$ cat src/rtl/stream_decrypter_if.sv
// Ciphertext-in / plaintext-out handshake bundle for stream_decrypter.
// The slave modport is the decrypter side; master is the link/consumer side.
interface stream_decrypter_if #(
   parameter int BYTE_W = 8
);
   logic              in_valid;
   logic              in_bit;
   logic              in_ready;
   logic              out_valid;
   logic [BYTE_W-1:0] out_data;
   logic              out_ready;

   modport slave (
      input  in_valid, in_bit, out_ready,
      output in_ready, out_valid, out_data
   );

   modport master (
      output in_valid, in_bit, out_ready,
      input  in_ready, out_valid, out_data
   );
endinterface

$ cat src/rtl/stream_decrypter.sv
// Serial ARX-keystream decrypter assembling recovered plaintext into BYTE_W-bit words.
// Define STREAM_DEC_LSB_FIRST_EN to place the first bit of a word in out_data[0].
module stream_decrypter #(
   parameter int         BYTE_W = 8,
   parameter logic [3:0] CONST  = 4'b1101
) (
   input  logic                clk,
   input  logic                reset,
   input  logic                start_i,
   input  logic [7:0]          key_i,
   input  logic [1:0]          nonce_i,
   input  logic [1:0]          init_ctr_i,
   stream_decrypter_if.slave   bus,
   output logic                busy_o,
   output logic [1:0]          ctr_o
);

   localparam int CW = (BYTE_W > 2) ? $clog2(BYTE_W) : 1;

   typedef enum logic {IDLE, RUN} state_t;

   state_t            state_q;
   logic [7:0]        key_q;
   logic [1:0]        nonce_q;
   logic [1:0]        ctr_q;
   logic [CW-1:0]     bitCnt_q;
   logic [BYTE_W-1:0] shift_q;
   logic [BYTE_W-1:0] outData_q;
   logic              outValid_q;

   logic              ks;
   logic              plainBit;
   logic              lastBit;
   logic              inReady;
   logic              accept;
   logic              loadWord;
   logic [BYTE_W-1:0] nextWord;

   function automatic logic [3:0] sbox(input logic [3:0] x);
      case (x)
         4'h0: sbox = 4'h0;  4'h1: sbox = 4'hA;  4'h2: sbox = 4'hD;  4'h3: sbox = 4'h7;
         4'h4: sbox = 4'hE;  4'h5: sbox = 4'h4;  4'h6: sbox = 4'h3;  4'h7: sbox = 4'h9;
         4'h8: sbox = 4'h5;  4'h9: sbox = 4'hF;  4'hA: sbox = 4'h8;  4'hB: sbox = 4'h2;
         4'hC: sbox = 4'hB;  4'hD: sbox = 4'h1;  4'hE: sbox = 4'h6;  default: sbox = 4'hC;
      endcase
   endfunction

   // Only the second-round column selected by the counter is needed, so the
   // 2-bit index arithmetic wraps mod 4 for free.
   function automatic logic keystreamBit(input logic [7:0] k, input logic [1:0] n,
                                         input logic [1:0] c);
      logic [3:0] t;
      logic [3:0] r;
      logic [3:0] u [4];
      logic [3:0] f;
      t = {c, n};
      for (int i = 0; i < 4; i++) begin
         r    = sbox({CONST[3-i], k[7-2*i], k[6-2*i], t[3-i]});
         u[i] = {r[0], r[1], r[2], r[3]};
      end
      f = sbox({u[0][c], u[1][c + 2'd1], u[2][c + 2'd2], u[3][c + 2'd3]});
      keystreamBit = f[3];
   endfunction

   always_comb begin
      ks       = keystreamBit(key_q, nonce_q, ctr_q);
      plainBit = bus.in_bit ^ ks;
      lastBit  = (bitCnt_q == CW'(BYTE_W - 1));
      inReady  = (state_q == RUN) & ~(lastBit & outValid_q & ~bus.out_ready);
      accept   = bus.in_valid & inReady;
      loadWord = accept & lastBit & ~start_i;
`ifdef STREAM_DEC_LSB_FIRST_EN
      nextWord = {plainBit, shift_q[BYTE_W-1:1]};
`else
      nextWord = {shift_q[BYTE_W-2:0], plainBit};
`endif
   end

   // start takes priority over an accept in the same cycle and never touches
   // a word already waiting on the output port.
   always_ff @(posedge clk or posedge reset) begin
      if (reset) begin
         state_q    <= IDLE;
         key_q      <= '0;
         nonce_q    <= '0;
         ctr_q      <= '0;
         bitCnt_q   <= '0;
         shift_q    <= '0;
         outData_q  <= '0;
         outValid_q <= 1'b0;
      end else begin
         if (start_i) begin
            state_q  <= RUN;
            key_q    <= key_i;
            nonce_q  <= nonce_i;
            ctr_q    <= init_ctr_i;
            bitCnt_q <= '0;
         end else if (accept) begin
            shift_q <= nextWord;
            ctr_q   <= ctr_q + 2'd1;
            if (lastBit) begin
               bitCnt_q  <= '0;
               outData_q <= nextWord;
            end else begin
               bitCnt_q <= bitCnt_q + CW'(1);
            end
         end

         if (loadWord) begin
            outValid_q <= 1'b1;
         end else if (bus.out_ready) begin
            outValid_q <= 1'b0;
         end
      end
   end

   assign bus.in_ready  = inReady;
   assign bus.out_valid = outValid_q;
   assign bus.out_data  = outData_q;
   assign busy_o        = (state_q == RUN);
   assign ctr_o         = ctr_q;

endmodule

$ cat src/flat_wrapper.sv
// flat-port wrapper written by rule: the top's interface ports become plain ports
module stream_decrypter_flat 
#(
   parameter int         BYTE_W = 8,
   parameter logic [3:0] CONST  = 4'b1101
)
  (clk, reset, start_i, key_i, nonce_i, init_ctr_i, busy_o, ctr_o, bus_in_valid, bus_in_bit, bus_out_ready, bus_in_ready, bus_out_valid, bus_out_data);
  stream_decrypter_if #(.BYTE_W(BYTE_W)) bus_i ();
  input  logic clk;
  input  logic reset;
  input  logic start_i;
  input  logic [7:0] key_i;
  input  logic [1:0] nonce_i;
  input  logic [1:0] init_ctr_i;
  output logic busy_o;
  output logic [1:0] ctr_o;
  input wire logic [$bits(bus_i.in_valid)-1:0] bus_in_valid;
  input wire logic [$bits(bus_i.in_bit)-1:0] bus_in_bit;
  input wire logic [$bits(bus_i.out_ready)-1:0] bus_out_ready;
  output wire logic [$bits(bus_i.in_ready)-1:0] bus_in_ready;
  output wire logic [$bits(bus_i.out_valid)-1:0] bus_out_valid;
  output wire logic [$bits(bus_i.out_data)-1:0] bus_out_data;
  assign bus_i.in_valid = bus_in_valid;
  assign bus_i.in_bit = bus_in_bit;
  assign bus_i.out_ready = bus_out_ready;
  assign bus_in_ready = bus_i.in_ready;
  assign bus_out_valid = bus_i.out_valid;
  assign bus_out_data = bus_i.out_data;
  stream_decrypter #(.BYTE_W(BYTE_W), .CONST(CONST)) u_core (.clk(clk), .reset(reset), .start_i(start_i), .key_i(key_i), .nonce_i(nonce_i), .init_ctr_i(init_ctr_i), .bus(bus_i), .busy_o(busy_o), .ctr_o(ctr_o));
endmodule
$ cat config.mk
export PLATFORM = ihp-sg13g2
export DESIGN_NAME = stream_decrypter_flat
export DESIGN_NICKNAME = d
export VERILOG_FILES = /design/src/rtl/stream_decrypter_if.sv /design/src/rtl/stream_decrypter.sv /design/src/flat_wrapper.sv
export SDC_FILE = /design/constraint.sdc
export NUM_CORES = 1
export LEC_CHECK = 0
export BUFFER_PORTS_ARGS = -buffer_cell sg13g2_buf_2
export CAP_MARGIN = 15
export CORE_MARGIN = 22
export CORE_UTILIZATION = 60
export CTS_BUF_LIST = sg13g2_buf_2
export CTS_CLUSTER_DIAMETER = 200
export DETAILED_ROUTE_END_ITERATION = 8
export PLACE_DENSITY = 0.87
export SETUP_SLACK_MARGIN = 0.2
export SLEW_MARGIN = 15
export SYNTH_ARGS = -nofsm -noshare
export SYNTH_HDL_FRONTEND = slang
export SYNTH_SLANG_ARGS = --single-unit
$ cat constraint.sdc
create_clock -name clk -period 2.9 [get_ports clk]
set_clock_uncertainty 0.15 [all_clocks]
set_input_delay 0.29 -clock clk [delete_from_list [all_inputs] [get_ports clk]]
set_output_delay 0.29 -clock clk [all_outputs]
set_load 0.02 [all_outputs]
==> results, run 1 <==
- The max-slew headroom at the worst pin is 90.87%.
- The floorplan step defined a core boundary enclosing 0.004195 mm².
- Dividing the detail-routed via count by the number of cells gives 5.994.
- The clock period minus worst slack is 1.719 ns.
- The initial utilization of the core area, before any placement, comes to 61.12%.
- Power spread over the standard cell area amounts to 326.4 mW/mm².
- The total grt overflow is 0.
- At the end of routability-driven placement, the weighted congestion stood at 0.5266.
- The post-route fraction of the period consumed by the critical path is 59.28%.
- After synthesis the netlist holds a flip-flop and latch count of 30.
- Yosys attributes the largest share of cell area to sg13g2_dfrbpq_1, sg13g2_mux2_1, sg13g2_buf_8.
- The instance count of the mapped netlist is 117.
- The die width is 109.4 µm.
- The area of the die is 0.01196 mm².
- The total DRC errors in the routed layout is 0.
- The number of max-fanout violations in the final report is 0.
- The transition at the pin with the smallest max-transition slack is 0.2289 ns.
- The total area of sequential cells is 0.001470 mm².
- Counting along the longest clock path gives a buffer depth of 2.
- For this block, the initial DRC count from the detailed router was 37.
- The worst setup margin is 1.181 ns.
- The worst hold path belongs to the class input pin to register.
- The tap cell count is 0.
- The cell at the root of the clock tree is sg13g2_buf_2.
- The CTS tree is built.
- The detail route stage leaves a number of antenna-violating nets equal to 0.
- The run finished with clean final reports.
- The number of standard cells in the final layout excluding fillers is 158.
- Data on the critical path is required at its endpoint by 2.86 ns.
- The clock-pin transition on the worst setup and hold timing paths is 0.05 ns.
- The net total in the final layout is 176.
- The number of violations of the max-capacitance limit is 0.
- Based on the critical path, the design can be clocked at up to 0.5817 GHz.
- The worst setup path is captured at a register.
- Setup repair after global routing left no endpoint under its margin.
- The area growth from synthesis to layout is 11.39%.
- sg13g2_dfrbpq_1 takes more of the synthesized area than any other cell.
- The placed instances occupy a cell area of 0.002763 mm².
- Buffers placed on the I/O ports in this run total 28.
- The leakage dissipation is 104.1 nW.
- The critical path data arrival time is 1.68 ns.
- Overall power consumption after layout is estimated at 932.1 µW.
- The worst supply voltage drop on vdd is 2409 µV.
- The warning count from the yosys run is 1.
- The total wirelength of the detailed-routed design is 3.962 mm.
- Clock tree synthesis found a total of 30 sinks.
- In this run, post-CTS hold repair placed 0 buffers.
- In the synthesized netlist, the cells that appear most often are sg13g2_dfrbpq_1, sg13g2_mux2_1, sg13g2_o21ai_1.
- The source-to-sink clock delay at the later pin of the worst-skew pair is 0.23 ns.
- The final number of max-transition violations is 0.
- Counting the fill cells in the layout gives 180.
- The final non-filler cell area is 0.002856 mm².
- Counting every net in the synthesized netlist gives 135.
- The number of I/O pins is 31.
- Global routing consumed, over all layers together, 5.056% of the routing resources.
- In this run the worst path has a maximum fanout of 8.
- The initialized floorplan defines 17 standard-cell rows.
- The final number of hold-violating endpoints is 0.
- Buffers inserted during clock tree synthesis total 9.
- The H-tree depth is 3.
- The share of cells above drive strength 1 is 25.95%.
- The most used standard cell by instance count after synthesis is sg13g2_dfrbpq_1.
- The worst setup timing slack at the placement stage is 1.048 ns.
- The total setup buffers inserted after CTS is 0.
- The repair_antennas step left the layout with diodes totalling 0.
- The via count of the first global-routing pass is 1016.
- In this run, placement finished with an instance count of 147.
- Summed over its instances, the top area cell type makes up 57.32% of the synthesized netlist area.
- The die is 109.4 µm tall.
- The type of element launching the critical path is a register.
- The wire length of the first global-routing pass is 6.444 mm.
- The number of antenna violations at the first check in global routing was 0.
- The number of cells upsized or downsized after cts is 0.
- The total negative setup slack is 0 ns.
- The routed wire length per instance is 25.08 µm.
- The total standard cell area after synthesis is 0.002564 mm².
- Detailed routing inserted a total of 947 vias.
- The worst setup path is of the register to register kind.
- The most used flip-flop cell after synthesis is sg13g2_dfrbpq_1.
- The post-synthesis average cell area is 21.91 µm².
- The multi-input gate area in the final layout is 963.4 µm².
- The sequential-to-total area share from yosys stat is 57.32%.
- The number of endpoints failing setup at the final stage is 0.
- After legalization and detailed placement, the total HPWL measured 3.161 mm.
- In this run, distinct cell masters in the synthesized netlist total 22.
- The first detailed-routing pass took 4 iterations.
- Entering global routing, the biggest net connects 9 pins.
-- critical path, stage by stage (launching register included) --
cell and delay, ns:
sg13g2_dfrbpq_1 0.18, sg13g2_nor2b_2 0.08, sg13g2_nand4_1 0.05, sg13g2_and2_2 0.11
sg13g2_and2_2 0.14, sg13g2_nor2b_2 0.25, sg13g2_and4_1 0.22, sg13g2_buf_1 0.21
sg13g2_mux2_1 0.21
-- kinds of logic after synthesis --
group                     share of synthesized area, %
DFF                                              57.32
muxes                                            15.57
and+or+nand+nor                                  12.31
buffers and inverters                            5.096
AOI/OAI and AO/OA                                4.600
xor gates and xnor gates                         5.096
-- sequential cells by signal, indices dropped and copies added (netlist names) --
signal	count
u_core.bitCnt_q	3
u_core.ctr_o	2
u_core.bus.out_data	8
u_core.bus.out_valid	1
u_core.shift_q	7
u_core.key_q	6
u_core.nonce_q	2
u_core.busy_o	1
-- metal layers --
| metal | vias to the layer above | routed length, µm | GRT usage [%] |
|---|---|---|---|
| Metal1 | 504 | - | - |
| Metal2 | 429 | 2147 | 12.89 |
| Metal3 | 14 | 1755 | 7.971 |
| Metal4 | 0 | 60 | 0 |
| Metal5 | - | 0 | 0 |
-- power by group --
group | total (mW) | internal, mW | switching, mW
clock network | 0.151 | 0.0626 | 0.0879
registers | 0.673 | 0.639 | 0.0348
logic | 0.108 | 0.0626 | 0.0454
total | 0.932 | 0.764 | 0.168
-- final cells by class --
type	count	area share [%]
Clock inverter	2	0.3812
Clock buffer	9	2.859
Inverter	2	0.3812
Sequential cell	30	51.46
Timing Repair Buffer	37	11.18
Multi-Input combinational cell	78	33.74
-- final timing paths --
path / from / to / slack, ns / cells after the start
setup reg to reg: u_core.bus.out_valid$_DFFE_PP0P_ / u_core.bus.out_data[1]$_DFFE_PP0P_ / 1.18 / 8
max in group asynchronous: reset / u_core.key_q[5]$_DFFE_PP0P_ / 1.96 / 4
hold reg to reg: u_core.bus.out_data[4]$_DFFE_PP0P_ / u_core.bus.out_data[4]$_DFFE_PP0P_ / 0.17 / 1
hold / removal: init_ctr_i[0] / u_core.ctr_o[0]$_DFFE_PP0P_ / 0.07 / 3
setup / recovery: u_core.bus.out_valid$_DFFE_PP0P_ / u_core.bus.out_data[1]$_DFFE_PP0P_ / 1.18 / 8
min in group asynchronous: reset / u_core.bus.out_data[6]$_DFFE_PP0P_ / 0.12 / 2
-- stage by stage --
step	hold WS, ns	utilization [%]
6_report	0.07180	68.08
5_1_grt	0.05802	68.08
4_1_cts	0.06518	68.08
3_5_place_dp	0.1616	65.87
3_3_place_gp	0.1546	65.87
2_1_floorplan	0.1488	-
-- placed cells by master, fill, tap and decap left out --
master and count:
sg13g2_buf_2 37, sg13g2_buf_1 9, sg13g2_xnor2_1 6, sg13g2_mux2_1 22, sg13g2_and4_1 2, sg13g2_and2_2 2, sg13g2_a21oi_1 6, sg13g2_nor2b_2 2
sg13g2_nand4_1 1, sg13g2_nand3_1 5, sg13g2_nor3_1 2, sg13g2_nand3b_1 1, sg13g2_xor2_1 3, sg13g2_nor2_1 6, sg13g2_inv_1 4, sg13g2_nand2_1 5
sg13g2_nor2b_1 1, sg13g2_or2_1 3, sg13g2_o21ai_1 7, sg13g2_dfrbpq_1 30, sg13g2_nand2b_1 4
Note: power is estimated with default switching activity, not from simulation.
==> inputs of run 2 (changes only) <==
--- a/config.mk
+++ b/config.mk
@@ -8,11 +8,11 @@
 export BUFFER_PORTS_ARGS = -buffer_cell sg13g2_buf_2
 export CAP_MARGIN = 15
 export CORE_MARGIN = 22
-export CORE_UTILIZATION = 60
+export CORE_UTILIZATION = 56
 export CTS_BUF_LIST = sg13g2_buf_2
 export CTS_CLUSTER_DIAMETER = 200
 export DETAILED_ROUTE_END_ITERATION = 8
-export PLACE_DENSITY = 0.87
+export PLACE_DENSITY = 0.82
 export SETUP_SLACK_MARGIN = 0.2
 export SLEW_MARGIN = 15
 export SYNTH_ARGS = -nofsm -noshare
==> constraint.sdc (replaced) <==
create_clock -name clk -period 1.6 [get_ports clk]
set_clock_uncertainty 0.15 [all_clocks]
set_input_delay 0.16 -clock clk [delete_from_list [all_inputs] [get_ports clk]]
set_output_delay 0.16 -clock clk [all_outputs]
set_load 0.02 [all_outputs]
==> run 2 against run 1 <==
Die area increased by 4.2%. Clock-buffer cell count rose by 5. First-iteration DRC count grew 35%. Power rose by 92%. Highest routed layer unchanged.
==> results, run 2 (synthesized netlist as in run 1, its figures left out) <==
- The multi-input gate area in the final layout came to 970.7 µm² (+0.75%).
- The final weighted congestion of routability-driven global placement was 0.4906 (-6.8%).
- The part of the total power dissipated in the clock network is 19.4% (+3.2 points).
- The total grt overflow is 0 (unchanged).
- The routed wire length per instance is 24.52 µm (-2.2%).
- The timing-limited maximum frequency is 0.7493 GHz (+29%).
- The cell sitting at the root of the clock tree is a sg13g2_buf_2.
- The violation count after the first detailed-routing iteration was 50 (+35%).
- The class of the tightest hold or removal check is input pin to register.
- The number of standard-cell rows in the floorplan was 17 (unchanged).
- The combinational power share was 12.1% (+0.5 points).
- The switching share of power is 18.53% (+0.49 points).
- The flip-flop count of the largest register, all copies and words added is 8 (unchanged).
- The number of endpoints failing setup at the final stage was 0 (unchanged).
- The routed length on Metal4 is 86 µm (+43%).
- The internal power of the cells is 1.460 mW (+91%).
- The quantity of I/O buffers inserted on ports was 28 (unchanged).
- The total negative setup slack is 0 ns (unchanged).
- The share of cells above drive strength 1 came to 29.94% (+4.0 points).
- The area of the core is 0.004318 mm² (+2.9%).
- The worst register-to-register path begins at u_core.ctr_o[1]$_DFFE_PP0P_.
- The starting density of the core is 59.37% (-1.7 points).
- The final number of max-transition violations came to 0 (unchanged).
- The number of cells on the worst reg-to-reg path came to 7 (-1).
- The startpoint-to-endpoint class of the critical path is register to register.
- The number of fill cells in the layout is 185 (+2.8%).
- The worst path required time is 1.56 ns (-1.30 ns).
- The endpoint of the most critical register-to-register path is u_core.shift_q[0]$_DFFE_PP0P_.
- The post-route fraction of the period consumed by the critical path is 83.41% (+24 points).
- The net total in the final layout is 190 (+8.0%).
- The total area of sequential cells is 0.001475 mm² (+0.37%).
- The total DRC errors in the routed layout was 0 (unchanged).
- The critical path data arrival time is 1.30 ns (-0.38 ns).
- The antenna diode count was 0 (unchanged).
- The via density per instance came to 5.593 (-6.7%).
- The maximum buffer depth of the clock tree is 2 (unchanged).
- The number of buffers inserted during clock tree synthesis is 9 (unchanged).
- The source-to-sink clock delay at the later pin of the worst-skew pair came to 0.23 ns (about the same).
- The sequential power share came to 68.5% (-3.7 points).
- The die width is 111.7 µm (+2.1%).
- The worst supply voltage drop on vdd is 4909 µV (+100%).
- The number of clock sinks is 30 (unchanged).
- The pin count of the biggest net entering global routing was 9 (unchanged).
- The uppermost metal layer occupied by signal nets is Metal4.
- The slack of the worst reg-to-reg path came to 0.27 ns (-0.92 ns).
- The leakage dissipation is 98.20 nW (-5.6%).
- The largest driver fanout on the critical path is 8 (unchanged).
- The total routed wire length on the Metal2 layer was 2.513 mm (+17%).
- The total wirelength of the detailed-routed design was 4.340 mm (+9.5%).
- The via count is 990 (+4.5%).
- The number of nets with antenna violations after detailed routing was 0 (unchanged).
- The sum of internal, switching and leakage power is 1.793 mW (+92%).
- The hold path startpoint is start_i.
- The number of cells on the worst hold path is 2 (-1).
- The worst setup path is captured at a register.
- Setup repair after global routing could not meet its margin everywhere.
- The height of the die is 111.7 µm (+2.1%).
- Leaving out fill and tap cells, the most frequent cell in the layout is sg13g2_buf_2.
- The area of the die is 0.01247 mm² (+4.2%).
- The area growth from synthesis to layout is 22.29%.
- The clock-pin transition on the worst setup and hold timing paths came to 0.06 ns (about the same).
- The transition at the pin with the smallest max-transition slack is 0.2131 ns (-0.01580 ns).
- The number of violations of the max-capacitance limit came to 0 (unchanged).
- The cell area power density came to 571.7 mW/mm² (+75%).
- The switching component of the power is 332.2 µW (+98%).
- The number of standard cells in the final layout excluding fillers was 177 (+12%).
- The post-placement cell count came to 148 (+0.68%).
- The number of detailed-routing iterations run before antenna repair was 4 (unchanged).
- The H-tree depth is 3 (unchanged).
- The wire length of the first global-routing pass is 6.789 mm (+5.4%).
- The total Metal3 wirelength after detailed routing is 1.741 mm (-0.80%).
- The worst hold path terminates at u_core.key_q[2]$_DFFE_PP0P_.
- The global-route total usage across every layer is 5.216% (+0.16 points).
- The clock period minus worst slack came to 1.335 ns (-0.3844 ns).
- The number of antenna violations at the first check in global routing was 0 (unchanged).
- The post-detailed-placement half-perimeter wirelength is 3.234 mm (+2.3%).
- The worst setup path is launched from a register.
- The number of I/O pins is 31 (unchanged).
- The max-slew headroom at the worst pin is 91.50% (+0.63 points).
- Leaving out fill and tap cells, the most frequent cells in the layout are sg13g2_buf_2, sg13g2_dfrbpq_1, sg13g2_mux2_1.
- The tap cell count is 0 (unchanged).
- The final number of hold-violating endpoints is 0 (unchanged).
- The number of max-fanout violations in the final report is 0 (unchanged).
- The via count of the first global-routing pass is 1025 (+0.89%).
- TritonCTS built the clock tree.
- The flow ran to the end, and the final reports show no timing, DRC or antenna violations.
## run 2: changes by cell type in the layout (fill, tap and decap cells not counted)
cell and delta:
sg13g2_nor3_2 +1, sg13g2_nor3_1 -1, sg13g2_buf_8 +1, sg13g2_dfrbpq_1 -3
sg13g2_dlygate4sd3_1 +11, sg13g2_dfrbpq_2 +3, sg13g2_buf_2 +7
## run 2: cell type report
type	count	area share, %
Clock inverter	2	0.3472
Multi-Input combinational cell	78	30.96
Timing Repair Buffer	51	17.25
Sequential cell	30	47.05
Clock buffer	14	4.051
Inverter	2	0.3472
## run 2: worst max-delay path: stages, from the launching register on
cell and delay (ns):
sg13g2_dfrbpq_2 0.25, sg13g2_nand2b_1 0.12, sg13g2_and4_1 0.13, sg13g2_nor3_2 0.10, sg13g2_xnor2_1 0.11, sg13g2_xnor2_1 0.12
sg13g2_xnor2_1 0.12, sg13g2_mux2_1 0.11
## run 2: timing repair
item	CTS	global route
hold buffers	11	0
pin swaps	1	2
gates resized for setup	3	2
setup buffers	2	0
hold endpoints to repair	11	0
cloned	0	0
setup endpoints to repair	9	6
## run 2: per-layer routing
layer | up-vias | track usage, %
Metal5 | - | 0
Metal4 | 0 | 0.1166
Metal3 | 16 | 7.585
Metal2 | 435 | 14.02
Metal1 | 539 | -
## run 2: worst max-delay path by stage
stage	start	endpoint	slack, ns	cells past startpoint
3_5_place_dp	u_core.bus.out_valid$_DFFE_PP0P_	u_core.bus.out_data[6]$_DFFE_PP0P_	0.14	8
5_1_grt	u_core.bus.out_valid$_DFFE_PP0P_	u_core.bus.out_data[4]$_DFFE_PP0P_	0.19	8
2_1_floorplan	u_core.bus.out_valid$_DFFE_PP0P_	u_core.bus.out_data[0]$_DFFE_PP0P_	0.11	10
3_3_place_gp	u_core.bus.out_valid$_DFFE_PP0P_	u_core.bus.out_data[1]$_DFFE_PP0P_	0.18	8
4_1_cts	u_core.ctr_o[0]$_DFFE_PP0P_	u_core.shift_q[0]$_DFFE_PP0P_	0.22	7
6_report	u_core.ctr_o[1]$_DFFE_PP0P_	u_core.shift_q[0]$_DFFE_PP0P_	0.27	7
## run 2: power groups by stage
stage	Clock [mW]	Sequential [mW]	Combinational, mW
global placement	0	1.23	0.187
CTS	0.355	1.23	0.216
floorplan	0	1.22	0.161
finish	0.349	1.23	0.217
detailed placement	0	1.24	0.199
global route	0.382	1.24	0.239
## run 2: per-stage QoR
| step | setup WS (ns) | utilization (%) | instance area [µm²] | hold WS, ns |
|---|---|---|---|---|
| 2_1_floorplan | 0.1106 | - | 2566 | 0.1094 |
| 3_3_place_gp | 0.1810 | 64.33 | 2778 | 0.1527 |
| 3_5_place_dp | 0.1426 | 64.33 | 2778 | 0.1585 |
| 4_1_cts | 0.2226 | 72.40 | 3126 | 0.05653 |
| 5_1_grt | 0.1882 | 72.61 | 3135 | 0.03993 |
| 6_report | 0.2655 | 72.61 | 3135 | 0.06659 |
==> inputs of run 3 (changes only) <==
==> constraint.sdc (replaced) <==
create_clock -name clk -period 1.4 [get_ports clk]
set_clock_uncertainty 0.15 [all_clocks]
set_input_delay 0.14 -clock clk [delete_from_list [all_inputs] [get_ports clk]]
set_output_delay 0.14 -clock clk [all_outputs]
set_load 0.02 [all_outputs]
==> run 3 against run 2 <==
Hold slack got worse by 0.049 ns. Cell area rose by 4.2%. Power rose by 15%. Clock power rose by 12%. Critical path depth rose by 1. Non-clock buffer count rose by 8. Clock-buffer cell count fell by 1. Sequential power rose by 14%. Sequential share of layout area fell by 1.9 points. Maximum frequency fell by 0.98%. Largest cell class unchanged. Largest power group unchanged.
==> results, run 3 (synthesized netlist as in run 1, its figures left out) <==
- The flow ran to the end, and the final reports show no timing, DRC or antenna violations.
- The wire length of the first global-routing pass is 6.775 mm (-0.21%).
- The slack of the worst reg-to-reg path was 0.05 ns (-0.21 ns).
- The worst path required time is 1.36 ns (-0.20 ns).
- The worst register-to-register path ends at u_core.bus.out_data[7]$_DFFE_PP0P_.
- The total wirelength of the detailed-routed design was 4.455 mm (+2.6%).
- The number of buffers inserted during clock tree synthesis is 9 (unchanged).
- The number of nets with antenna violations after detailed routing is 0 (unchanged).
- The number of antenna violations at the first check in global routing came to 0 (unchanged).
- The final number of hold-violating endpoints is 0 (unchanged).
- The total routed wire length on the Metal2 layer is 2.522 mm (+0.36%).
- The die width is 111.7 µm (unchanged).
- The leakage dissipation is 92.72 nW (-5.6%).
- The net total in the final layout is 198 (+4.2%).
- The timing-limited maximum frequency is 0.7420 GHz (-0.98%).
- The cell at the root of the clock tree is sg13g2_buf_2.
- The cell area reported after detailed placement was 0.002807 mm² (+1.0%).
- The final number of max-transition violations is 0 (unchanged).
- The number of cells on the worst reg-to-reg path came to 8 (+1).
- The cell area power density came to 629.4 mW/mm² (+10%).
- The number of detailed-routing iterations run before antenna repair is 4 (unchanged).
- The maximum buffer depth of the clock tree is 2 (unchanged).
- The leading cell type in the layout, fill and taps excluded is sg13g2_buf_2.
- The total grt overflow is 0 (unchanged).
- The area of the core is 0.004318 mm² (unchanged).
- The worst supply voltage drop on vdd is 2368 µV (-52%).
- The starting density of the core is 59.37% (unchanged).
- The CTS tree is built.
- The number of standard cells in the final layout excluding fillers is 184 (+4.0%).
- The critical path data arrival time is 1.31 ns (about the same).
- The number of endpoints failing setup at the final stage is 0 (unchanged).
- The quantity of I/O buffers inserted on ports is 28 (unchanged).
- The area growth from synthesis to layout is 27.39%.
- The class of the tightest hold or removal check is input pin to asynchronous set/reset pin.
- The number of standard-cell rows in the floorplan is 17 (unchanged).
- The number of violations of the max-capacitance limit is 0 (unchanged).
- The clock-pin transition on the worst setup and hold timing paths was 0.05 ns (about the same).
- The number of I/O pins came to 31 (unchanged).
- The post-detailed-placement half-perimeter wirelength is 3.106 mm (-4.0%).
- The routed wire length per instance is 24.21 µm (-1.3%).
- The max-slew headroom at the worst pin was 90.61% (-0.90 points).
- The via count of the first global-routing pass is 1057 (+3.1%).
- The final weighted congestion of routability-driven global placement is 0.5101 (+4.0%).
- The number of clock sinks is 30 (unchanged).
- The height of the die was 111.7 µm (unchanged).
- The utilization after layout is 75.63% (+3.0 points).
- The routed length on Metal4 is 39 µm (-55%).
- The global-route total usage across every layer is 5.191% (-0.025 points).
- The final non-filler cell area is 0.003266 mm² (+4.2%).
- The total Metal3 wirelength after detailed routing is 1.893 mm (+8.7%).
- The number of max-fanout violations in the final report is 0 (unchanged).
- The source-to-sink clock delay at the later pin of the worst-skew pair is 0.24 ns (about the same).
- The clock period minus worst slack came to 1.348 ns (+0.01314 ns).
- The via density per instance was 5.707 (+2.0%).
- The pin count of the biggest net entering global routing is 9 (unchanged).
- The post-route fraction of the period consumed by the critical path is 96.26% (+13 points).
- The sum of internal, switching and leakage power is 2.056 mW (+15%).
- STA classifies the critical path endpoint as a register.
- The total DRC errors in the routed layout is 0 (unchanged).
- The startpoint-to-endpoint class of the critical path is register to register.
- The largest driver fanout on the critical path is 8 (unchanged).
- The launch point of the worst reg-to-reg path is u_core.bus.out_valid$_DFFE_PP0P_.
- Setup repair after global routing could not meet its margin everywhere.
- The violation count after the first detailed-routing iteration is 39 (-22%).
- The share of cells above drive strength 1 is 31.52% (+1.6 points).
- The library cells used most frequently in the layout, excluding fill and tap cells, are sg13g2_buf_2, sg13g2_dfrbpq_1, sg13g2_mux2_1.
- The via count is 1050 (+6.1%).
- STA classifies the critical path startpoint as a register.
- The number of fill cells in the layout came to 181 (-2.2%).
- The flip-flop count of the largest register, all copies and words added was 8 (unchanged).
- The antenna diode count is 0 (unchanged).
- The H-tree depth is 3 (unchanged).
- The post-placement cell count is 149 (+0.68%).
- The tap cell count is 0 (unchanged).
- The area of the die is 0.01247 mm² (unchanged).
- The transition at the pin with the smallest max-transition slack came to 0.2356 ns (+0.02246 ns).
==> run 3: report_power, final <==
part | switching, mW | internal (mW)
Clock | 0.206 | 0.184
Combinational | 0.104 | 0.162
Sequential | 0.0762 | 1.32
Total | 0.386 | 1.67
==> run 3: layout make-up <==
cell class,count,area [µm²],area share (%)
flip-flops and latches,30,1475,45.17
clock inverters,2,10.89,0.3333
multi-input cells,78,985.2,30.17
inverters,2,10.89,0.3333
clock buffers,13,117.9,3.611
repair buffers,59,665.9,20.39
==> run 3: per-stage QoR <==
stage	hold slack, ns	setup WS (ns)	TNS [ns]
after floorplan	0.08939	-0.08907	-0.7131
after global placement	0.1531	0.08954	0
after detailed placement	0.1597	0.08280	0
after CTS	0.008901	0.08419	0
after global routing	0.0009626	0.009666	0
final	0.01768	0.05232	0
==> run 3: how the worst max path moves through the flow <==
stage                                          start                                  to  slack, ns  depth (start not counted)
detailed placement  u_core.bus.out_valid$_DFFE_PP0P_  u_core.bus.out_data[3]$_DFFE_PP0P_       0.08                          8
finish              u_core.bus.out_valid$_DFFE_PP0P_  u_core.bus.out_data[7]$_DFFE_PP0P_       0.05                          8
CTS                 u_core.bus.out_valid$_DFFE_PP0P_  u_core.bus.out_data[7]$_DFFE_PP0P_       0.08                          8
global placement    u_core.bus.out_valid$_DFFE_PP0P_  u_core.bus.out_data[1]$_DFFE_PP0P_       0.09                          8
global route             u_core.ctr_o[1]$_DFFE_PP0P_  u_core.bus.out_data[0]$_DFFE_PP0P_       0.01                          7
floorplan           u_core.bus.out_valid$_DFFE_PP0P_  u_core.bus.out_data[0]$_DFFE_PP0P_      -0.09                         10
==> run 3: per-layer routing <==
layer / part of all wire [%] / vias to the layer above / global-route usage, %
Metal3: 42 / 15 / 7.759
Metal5: 0 / - / 0
Metal4: 0.88 / 0 / 0
Metal1: - / 553 / -
Metal2: 57 / 482 / 13.79
==> run 3: critical path, cell delays in order, from the launching register on <==
cell and delay, ns:
sg13g2_dfrbpq_2 0.19, sg13g2_nor2b_2 0.08, sg13g2_nand4_1 0.04, sg13g2_and2_2 0.11, sg13g2_and2_2 0.11, sg13g2_nor2b_2 0.12
sg13g2_and4_1 0.17, sg13g2_buf_8 0.10, sg13g2_mux2_1 0.16
==> run 3: what timing repair did <==
action                                 in CTS  in global routing
resized for setup                           1                 12
hold buffers                               13                  0
endpoints found under the hold margin      11                  0
setup buffers                               3                  4
setup endpoints to repair                  15                 21
pin swaps                                   1                  1
